$ cat src/rtl/level_meter_if.sv
// ----------------------------------------------------------------------------
// level_meter_if
//
// Bundles the audio sample bus and the meter status/display signals that
// connect the mixer output stage to level_meter.
//
// Signals:
//   sample_valid  single-cycle strobe, audio_bus valid in this cycle
//   audio_bus     NUM_CH x 24-bit signed samples, channel 0 in the low bits
//   sel           channel shown on led / clip_led
//   led           8-segment thermometer bargraph of the selected peak
//   clip_led      clip indicator of the selected channel
//   busy          channel sweep in progress
//   overrun       sticky, a strobe arrived while busy
//   update_done   one-cycle pulse when a sweep completes
//
// Modports:
//   master  the sample source / front panel (drives strobe, bus, sel)
//   slave   the level_meter itself
// ----------------------------------------------------------------------------
interface level_meter_if #(
    parameter int NUM_CH = 8
);
    logic                   sample_valid;
    logic [24*NUM_CH-1:0]   audio_bus;
    logic [2:0]             sel;
    logic [7:0]             led;
    logic                   clip_led;
    logic                   busy;
    logic                   overrun;
    logic                   update_done;

    modport master (
        output sample_valid,
        output audio_bus,
        output sel,
        input  led,
        input  clip_led,
        input  busy,
        input  overrun,
        input  update_done
    );

    modport slave (
        input  sample_valid,
        input  audio_bus,
        input  sel,
        output led,
        output clip_led,
        output busy,
        output overrun,
        output update_done
    );
endinterface

$ cat src/rtl/level_meter.sv
// ----------------------------------------------------------------------------
// level_meter
//
// Per-channel peak level meter for the eight-channel mixer output. On each
// sample strobe the whole audio bus is captured into a shadow register and
// then swept one channel per cycle, updating a peak-hold/decay envelope (and
// optionally a clip hold counter) for every channel. One channel, chosen by
// sel, is shown on an 8-segment bargraph and a clip indicator.
//
// Ports:
//   clk     DSP clock
//   rst_n   asynchronous active-low reset
//   bus     level_meter_if.slave
//             in : sample_valid, audio_bus[24*NUM_CH], sel[3]
//             out: led[8], clip_led, busy, overrun, update_done
//
// Parameters:
//   NUM_CH        number of channels on the audio bus
//   HOLD_SAMPLES  samples a new peak is held before decay starts
//   DECAY_SHIFT   decay step per sample is peak >> DECAY_SHIFT (minimum 1)
//   CLIP_HOLD     samples the clip indicator stays lit after the last clip
//
// Build option:
//   LEVEL_METER_CLIP_EN  when defined, builds clip detection and the per-
//                        channel clip_cnt registers; otherwise clip_led is
//                        tied to 0 and no clip logic exists.
//
// Timing (sample accepted at edge T0):
//   channel c updates at edge T0+1+c, the FSM returns to IDLE and update_done
//   is raised at edge T0+NUM_CH. A strobe seen while the FSM is still in SWEEP
//   (including the edge of the last channel update) is dropped and sets
//   overrun.
// ----------------------------------------------------------------------------
module level_meter #(
    parameter int NUM_CH       = 8,
    parameter int HOLD_SAMPLES = 24000,
    parameter int DECAY_SHIFT  = 10,
    parameter int CLIP_HOLD    = 48000
) (
    input  logic         clk,
    input  logic         rst_n,
    level_meter_if.slave bus
);

    localparam int CH_W     = (NUM_CH > 1) ? $clog2(NUM_CH) : 1;
    localparam int HOLD_W   = $clog2(HOLD_SAMPLES + 1);
    localparam int LED_N    = 8;
    // Segment k lights at 2^(LED_BASE+k); the top segment sits at -6 dBFS.
    localparam int LED_BASE = 15;

    typedef enum logic {
        S_IDLE,
        S_SWEEP
    } state_e;

    // ------------------------------------------------------------------------
    // State
    // ------------------------------------------------------------------------
    state_e                 state_q, state_d;
    logic [CH_W-1:0]        ch_q, ch_d;
    logic [24*NUM_CH-1:0]   shadow_q, shadow_d;
    logic [22:0]            peak_q [NUM_CH];
    logic [22:0]            peak_d [NUM_CH];
    logic [HOLD_W-1:0]      hold_q [NUM_CH];
    logic [HOLD_W-1:0]      hold_d [NUM_CH];
    logic [LED_N-1:0]       led_q, led_d;
    logic                   overrun_q, overrun_d;
    logic                   done_q, done_d;

    // Channel currently being processed and its magnitude.
    logic [23:0]            cur_sample;
    logic [22:0]            cur_mag;
    logic                   cur_active;
    logic [22:0]            peak_sel;

    // Decay step: peak >> DECAY_SHIFT, but never less than 1 so small peaks
    // still reach zero.
    function automatic logic [22:0] decay_step(input logic [22:0] p);
        logic [22:0] step;
        step = p >> DECAY_SHIFT;
        if (step == '0) begin
            step = 23'd1;
        end
        return step;
    endfunction

    // ------------------------------------------------------------------------
    // Sweep FSM
    // ------------------------------------------------------------------------
    // NOTE: every combinational output gets a default before any branch, so
    // no path leaves a signal unassigned and no latch is inferred.
    always_comb begin
        state_d   = state_q;
        ch_d      = ch_q;
        shadow_d  = shadow_q;
        overrun_d = overrun_q;
        done_d    = 1'b0;

        case (state_q)
            S_IDLE: begin
                if (bus.sample_valid) begin
                    shadow_d = bus.audio_bus;
                    ch_d     = '0;
                    state_d  = S_SWEEP;
                end
            end

            S_SWEEP: begin
                // A strobe during the sweep is dropped; the shadow copy
                // stays intact so the running sweep is not corrupted.
                if (bus.sample_valid) begin
                    overrun_d = 1'b1;
                end
                if (ch_q == CH_W'(NUM_CH - 1)) begin
                    state_d = S_IDLE;
                    done_d  = 1'b1;
                end else begin
                    ch_d = ch_q + CH_W'(1);
                end
            end

            default: begin
                state_d = S_IDLE;
            end
        endcase
    end

    assign cur_active = (state_q == S_SWEEP);

    // ------------------------------------------------------------------------
    // Current channel sample and magnitude
    // ------------------------------------------------------------------------
    always_comb begin
        cur_sample = '0;
        for (int i = 0; i < NUM_CH; i++) begin
            if (ch_q == CH_W'(i)) begin
                cur_sample = shadow_q[24*i +: 24];
            end
        end
    end

    // |x| in 23 bits. For negative x the low 23 bits of the two's complement
    // negation are exact except for -2^23, whose magnitude does not fit and
    // is saturated to full scale.
    always_comb begin
        if (!cur_sample[23]) begin
            cur_mag = cur_sample[22:0];
        end else if (cur_sample[22:0] == '0) begin
            cur_mag = '1;
        end else begin
            cur_mag = ~cur_sample[22:0] + 23'd1;
        end
    end

    // ------------------------------------------------------------------------
    // Peak hold / decay envelope
    // ------------------------------------------------------------------------
    always_comb begin
        peak_d = peak_q;
        hold_d = hold_q;
        for (int i = 0; i < NUM_CH; i++) begin
            if (cur_active && (ch_q == CH_W'(i))) begin
                if (cur_mag >= peak_q[i]) begin
                    peak_d[i] = cur_mag;
                    hold_d[i] = HOLD_W'(HOLD_SAMPLES);
                end else if (hold_q[i] != '0) begin
                    hold_d[i] = hold_q[i] - HOLD_W'(1);
                end else if (peak_q[i] != '0) begin
                    peak_d[i] = (peak_q[i] > decay_step(peak_q[i]))
                              ? peak_q[i] - decay_step(peak_q[i])
                              : '0;
                end
            end
        end
    end

    // ------------------------------------------------------------------------
    // Bargraph of the selected channel
    // ------------------------------------------------------------------------
    always_comb begin
        peak_sel = '0;
        for (int i = 0; i < NUM_CH; i++) begin
            if (bus.sel == 3'(i)) begin
                peak_sel = peak_q[i];
            end
        end
        led_d = '0;
        for (int k = 0; k < LED_N; k++) begin
            led_d[k] = (peak_sel >= (23'd1 << (LED_BASE + k)));
        end
    end

    // ------------------------------------------------------------------------
    // Registers
    // ------------------------------------------------------------------------
    // NOTE: sequential state uses non-blocking assignments only, so every
    // flop samples the pre-edge value of every other flop.
    // NOTE: the per-channel envelopes are flop arrays, not RAM, and are all
    // cleared by reset; a reset mid-sweep therefore leaves no partial state.
    always_ff @(posedge clk or negedge rst_n) begin
        if (!rst_n) begin
            state_q   <= S_IDLE;
            ch_q      <= '0;
            shadow_q  <= '0;
            led_q     <= '0;
            overrun_q <= 1'b0;
            done_q    <= 1'b0;
            for (int i = 0; i < NUM_CH; i++) begin
                peak_q[i] <= '0;
                hold_q[i] <= '0;
            end
        end else begin
            state_q   <= state_d;
            ch_q      <= ch_d;
            shadow_q  <= shadow_d;
            led_q     <= led_d;
            overrun_q <= overrun_d;
            done_q    <= done_d;
            peak_q    <= peak_d;
            hold_q    <= hold_d;
        end
    end

    // ------------------------------------------------------------------------
    // Clip detection (optional)
    // ------------------------------------------------------------------------
`ifdef LEVEL_METER_CLIP_EN
    localparam int CLIP_W = $clog2(CLIP_HOLD + 1);

    logic [CLIP_W-1:0] clip_cnt_q [NUM_CH];
    logic [CLIP_W-1:0] clip_cnt_d [NUM_CH];
    logic              clip_led_q, clip_led_d;
    logic              cur_clip;

    // Full-scale codes only occur when the upstream saturator engaged.
    assign cur_clip = (cur_sample == 24'h7F_FFFF) || (cur_sample == 24'h80_0000);

    always_comb begin
        clip_cnt_d = clip_cnt_q;
        for (int i = 0; i < NUM_CH; i++) begin
            if (cur_active && (ch_q == CH_W'(i))) begin
                if (cur_clip) begin
                    clip_cnt_d[i] = CLIP_W'(CLIP_HOLD);
                end else if (clip_cnt_q[i] != '0) begin
                    clip_cnt_d[i] = clip_cnt_q[i] - CLIP_W'(1);
                end
            end
        end
    end

    always_comb begin
        clip_led_d = 1'b0;
        for (int i = 0; i < NUM_CH; i++) begin
            if (bus.sel == 3'(i)) begin
                clip_led_d = (clip_cnt_q[i] != '0);
            end
        end
    end

    always_ff @(posedge clk or negedge rst_n) begin
        if (!rst_n) begin
            clip_led_q <= 1'b0;
            for (int i = 0; i < NUM_CH; i++) begin
                clip_cnt_q[i] <= '0;
            end
        end else begin
            clip_led_q <= clip_led_d;
            clip_cnt_q <= clip_cnt_d;
        end
    end

    assign bus.clip_led = clip_led_q;
`else
    assign bus.clip_led = 1'b0;
`endif

    // ------------------------------------------------------------------------
    // Outputs
    // ------------------------------------------------------------------------
    assign bus.led         = led_q;
    assign bus.busy        = (state_q == S_SWEEP);
    assign bus.overrun     = overrun_q;
    assign bus.update_done = done_q;

endmodule

$ cat src/flat_wrapper.sv
// flat-port wrapper written by rule: the top's interface ports become plain ports
module level_meter_flat 
#(
    parameter int NUM_CH       = 8,
    parameter int HOLD_SAMPLES = 24000,
    parameter int DECAY_SHIFT  = 10,
    parameter int CLIP_HOLD    = 48000
)
  (clk, rst_n, bus_sample_valid, bus_audio_bus, bus_sel, bus_led, bus_clip_led, bus_busy, bus_overrun, bus_update_done);
  level_meter_if #(.NUM_CH(NUM_CH)) bus_i ();
  input  logic clk;
  input  logic rst_n;
  input wire logic [$bits(bus_i.sample_valid)-1:0] bus_sample_valid;
  input wire logic [$bits(bus_i.audio_bus)-1:0] bus_audio_bus;
  input wire logic [$bits(bus_i.sel)-1:0] bus_sel;
  output wire logic [$bits(bus_i.led)-1:0] bus_led;
  output wire logic [$bits(bus_i.clip_led)-1:0] bus_clip_led;
  output wire logic [$bits(bus_i.busy)-1:0] bus_busy;
  output wire logic [$bits(bus_i.overrun)-1:0] bus_overrun;
  output wire logic [$bits(bus_i.update_done)-1:0] bus_update_done;
  assign bus_i.sample_valid = bus_sample_valid;
  assign bus_i.audio_bus = bus_audio_bus;
  assign bus_i.sel = bus_sel;
  assign bus_led = bus_i.led;
  assign bus_clip_led = bus_i.clip_led;
  assign bus_busy = bus_i.busy;
  assign bus_overrun = bus_i.overrun;
  assign bus_update_done = bus_i.update_done;
  level_meter #(.NUM_CH(NUM_CH), .HOLD_SAMPLES(HOLD_SAMPLES), .DECAY_SHIFT(DECAY_SHIFT), .CLIP_HOLD(CLIP_HOLD)) u_core (.clk(clk), .rst_n(rst_n), .bus(bus_i));
endmodule
$ cat config.mk
export PLATFORM = asap7
export DESIGN_NAME = level_meter_flat
export DESIGN_NICKNAME = d
export VERILOG_FILES = /design/src/rtl/level_meter_if.sv /design/src/rtl/level_meter.sv /design/src/flat_wrapper.sv
export SDC_FILE = /design/constraint.sdc
export NUM_CORES = 2
export LEC_CHECK = 0
export BUFFER_PORTS_ARGS = -buffer_cell BUFx3_ASAP7_75t_R
export CAP_MARGIN = 20
export CORE_UTILIZATION = 40
export CORNER = WC
export DETAILED_ROUTE_END_ITERATION = 7
export SYNTH_ARGS = -nofsm -noshare
export SYNTH_HDL_FRONTEND = slang
export SYNTH_SLANG_ARGS = --single-unit
$ cat constraint.sdc
# times in ps, capacitances in fF
create_clock -name clk -period 1550 [get_ports clk]
set_clock_uncertainty 15 [all_clocks]
set_input_delay 0 -clock clk [delete_from_list [all_inputs] [get_ports clk]]
set_output_delay 0 -clock clk [all_outputs]
set_load 0.5 [all_outputs]
==> key figures <==
Clock tree
  – Reg clk slew, reported paths: 25 ps
  – Number of clock sinks: 510
  – Setup Buffers After CTS: 0
  – Root Buffer: BUFx8
  – Hold Buf Count CTS: 1,108
  – CTS Buf Count: 34
  – CTS tree: done
  – Clock latency on the worst-skew pair: 148 ps
  – CTS Buffer Depth: 3
  – CTS H-tree lvls: 2

Floorplan
  – Die area: between 1500 and 2000 um2
  – Die H: 41.2 um
  – Num ports: 210
  – Die Wd: between 40 and 50 um
  – Std cell rows: between 100 and 150
  – Core area: 1520 um2
  – Starting density of the core: 0.404

Flow run
  – # Max-Cap Violations: 0

GRT
  – Number of global-route vias before repair: 48,900
  – First-pass GRT wire length: 30,600 um
  – Largest net degree at the start of global routing: 81
  – Gr ovfl total: 0
  – Total track usage: 0.146

Yosys
  – Distinct cells, synth: slightly below 50
  – Async set-reset flop share out of synthesis: 1.00
  – Main synth FF type: DFFASRHQNx1
  – Synth Instances: about 4,700
  – Seq/Total Area, Yosys: 0.315
  – Mean area per synthesized cell: 0.131 um2
  – Post-Syn Area: 614 um2
  – Yosys Warn Count: 1
  – Number of synthesized register bits: 510

Timing
  – Final Cycle Share: 0.979
  – FMAX: 659 MHz
  – Slew Viols, Final: 0
  – RSZ-0062 raised after global routing: no
  – Min cycle time layout: between 1500 and 2000 ps
  – Final setup fails: 0
  – Worst slew pin tran: 294 ps
  – Relative slew slack: 0.0814
  – Final Hold Vio Count: 0
  – Setup tns final: 0 ps

Placed design
  – Detailed Place HPWL: 14,300 um
  – Gpl congestion: 0.653
  – # port buffers: between 200 and 250

Routing
  – Vias per cell: around 8.6
  – M3 WL post-DR: between 10,000 and 15,000 um
  – M2 Wirelength: 7000 um
  – WL/cell: roughly 3.2 um
  – Initial DRC Count: 1,731
  – M4 WL post-DR: between 2000 and 3000 um
  – Vias: 57,700
  – Antenna-violating nets left: 0
  – Drt drc: 0
  – Router iterations before antenna repair: 7
  – Post-Route WL: ~22,000 um

Finish
  – Antenna Cells: 0
  – Share of cells above drive strength 1: 0.419
  – Fin nets: 6,503
  – Area Overhead vs Synth: 20.6%

Worst setup path
  – Critical path type: flop to flop
  – CP Capture Type: flop
  – Crit-path cells: BUFx6f > NAND3x2 > OA22x2 > OA211x2 > AND3x1 > AND5x1 > AND4x1 > AND2x2 > BUFx5 > OR2x2 > AO22x1 > OAI21x1 > OA211x2 > AO221x1 > NAND2x2 > OAI21x1 > AND2x2 > AOI21x1
  – CP required: 1636 ps
  – Critical path launch point type: flop
  – Crit Path Max Fanout: 77
  – Slowest CP cell: OR2x2
  – Crit-path max cell delay: 131 ps
  – CP arrival: 1603 ps

Worst hold path
  – HP Class: input port to flop

Outcome
  – Outcome: completed
cells in the mapped netlist (39+ instances only):
library cell	count	share of area
AND2x2	185	0.026
AND3x1	309	0.044
AND4x1	140	0.023
AND5x1	50	0.0095
AO21x1	482	0.069
AO221x1	75	0.018
AO22x1	73	0.016
AO32x1	75	0.014
AOI21x1	91	0.017
BUFx2	353	0.042
BUFx3	57	0.0081
DFFASRHQNx1	510	0.32
INVx1	343	0.024
MAJx2	158	0.034
NAND2x1	219	0.031
NOR2x1	261	0.037
OA211x2	132	0.025
OA21x2	229	0.038
OA22x2	39	0.0093
OAI21x1	89	0.017
OR2x2	54	0.0077
OR3x1	222	0.032
OR4x1	46	0.0077
XNOR2x2	209	0.055
XOR2x2	49	0.013
logic make-up after synthesis:
logic type / count (synthesis) / share of synthesized area
AND/OR/NAND/NOR: 1541 / 0.232
AO/OA/AOI/OAI: 1451 / 0.270
buffers and inverters: 763 / 0.0764
flip-flops: 510 / 0.315
XOR/XNOR: 258 / 0.0674
adder cells (fa/ha/maj): 174 / 0.0391
other: 2 / 0.000143
metrics by stage:
stage	cell area (um2)	hold WS [ps]	setup slack (ps)	utilization	cells
2_1_floorplan	636	-43.2	326	-	5208
3_3_place_gp	642	-5.12	115	0.423	5471
3_5_place_dp	643	-5.21	103	0.423	5473
4_1_cts	738	-54.6	84.7	0.485	6643
5_1_grt	740	0.327	16.3	0.487	6676
6_report	740	6.03	33.2	0.487	6676
flip-flops by register name (all words and copies together), names as in the netlist:
signal / count
u_core.bus.led: 8
u_core.bus.update_done: 1
u_core.bus.overrun: 1
u_core.shadow_q: 192
u_core.ch_q: 3
u_core.peak_q: 184
u_core.hold_q: 120
u_core.bus.busy: 1
worst max-delay path, delay by kind of cell (launching register included):
family / cells / cell delay, ps
compound gates: 8 / 477
buf+inv: 2 / 140
flops: 1 / 105
simple gates: 8 / 688
per-layer routing:
metal  GRT usage  share of wire  vias to the layer above
M5        0.0405          0.046                       16
M4        0.0442           0.14                      717
M7       0.00189         0.0014                        -
M3         0.299           0.49                     5590
M2         0.325           0.32                    31800
M1             -              -                    19500
M6       0.00149         0.0014                        6
cell usage in the layout, fill, tap and decap left out, drive strengths merged, types with 16 or more instances in the layout:
cell / netlist / layout
AO22: 73 / 73
OA211: 132 / 132
NAND3: 22 / 22
AOI22: 30 / 30
TIEHI: 1 / 510
AOI21: 91 / 91
BUF: 418 / 1511
DFFASRHQN: 510 / 510
NOR2: 261 / 261
OR5: 17 / 17
OA21: 229 / 229
AOI211: 23 / 23
OAI21: 89 / 89
FA: 16 / 16
AO221: 75 / 75
AOI221: 21 / 21
AND5: 50 / 50
AND2: 185 / 185
MAJ: 158 / 158
AND4: 140 / 140
XNOR2: 209 / 209
OA22: 39 / 39
AO21: 482 / 482
XOR2: 49 / 49
OAI22: 38 / 38
AO32: 75 / 75
OR2: 54 / 54
INV: 345 / 358
OR3: 223 / 223
NAND2: 221 / 221
AND3: 309 / 309
OR4: 46 / 46
worst paths after layout:
kind,from,endpoint,slack [ps],cells after the start
worst min register to register,u_core.hold_q[5]$_DFFE_PN0P_,u_core.hold_q[5]$_DFFE_PN0P_,67,1
worst min-delay path,bus_audio_bus[85],u_core.shadow_q[85]$_DFFE_PN0P_,6,7
worst max-delay path,u_core.ch_q[2]$_DFFE_PN0P_,u_core.peak_q[167]$_DFFE_PN0P_,33,18
worst max register to register,u_core.ch_q[2]$_DFFE_PN0P_,u_core.peak_q[167]$_DFFE_PN0P_,33,18
min in group asynchronous,rst_n,u_core.hold_q[51]$_DFFE_PN0P_,18,8
max in group asynchronous,rst_n,u_core.hold_q[95]$_DFFE_PN0P_,1054,10
final cells by class:
class                   instances  area, um2
tie cells                     511       22.4
clock inverters                14       1.59
fillers                      7245        780
flip-flops and latches        510        193
repair buffers               1463        111
inverters                     345       15.1
multi-input cells            3424        373
well taps                     361       10.5
clock buffers                  48       12.6
Power is left out: the tool's default activity adds up to more than one toggle a clock period on the data nets, which glitch-free logic cannot reach.
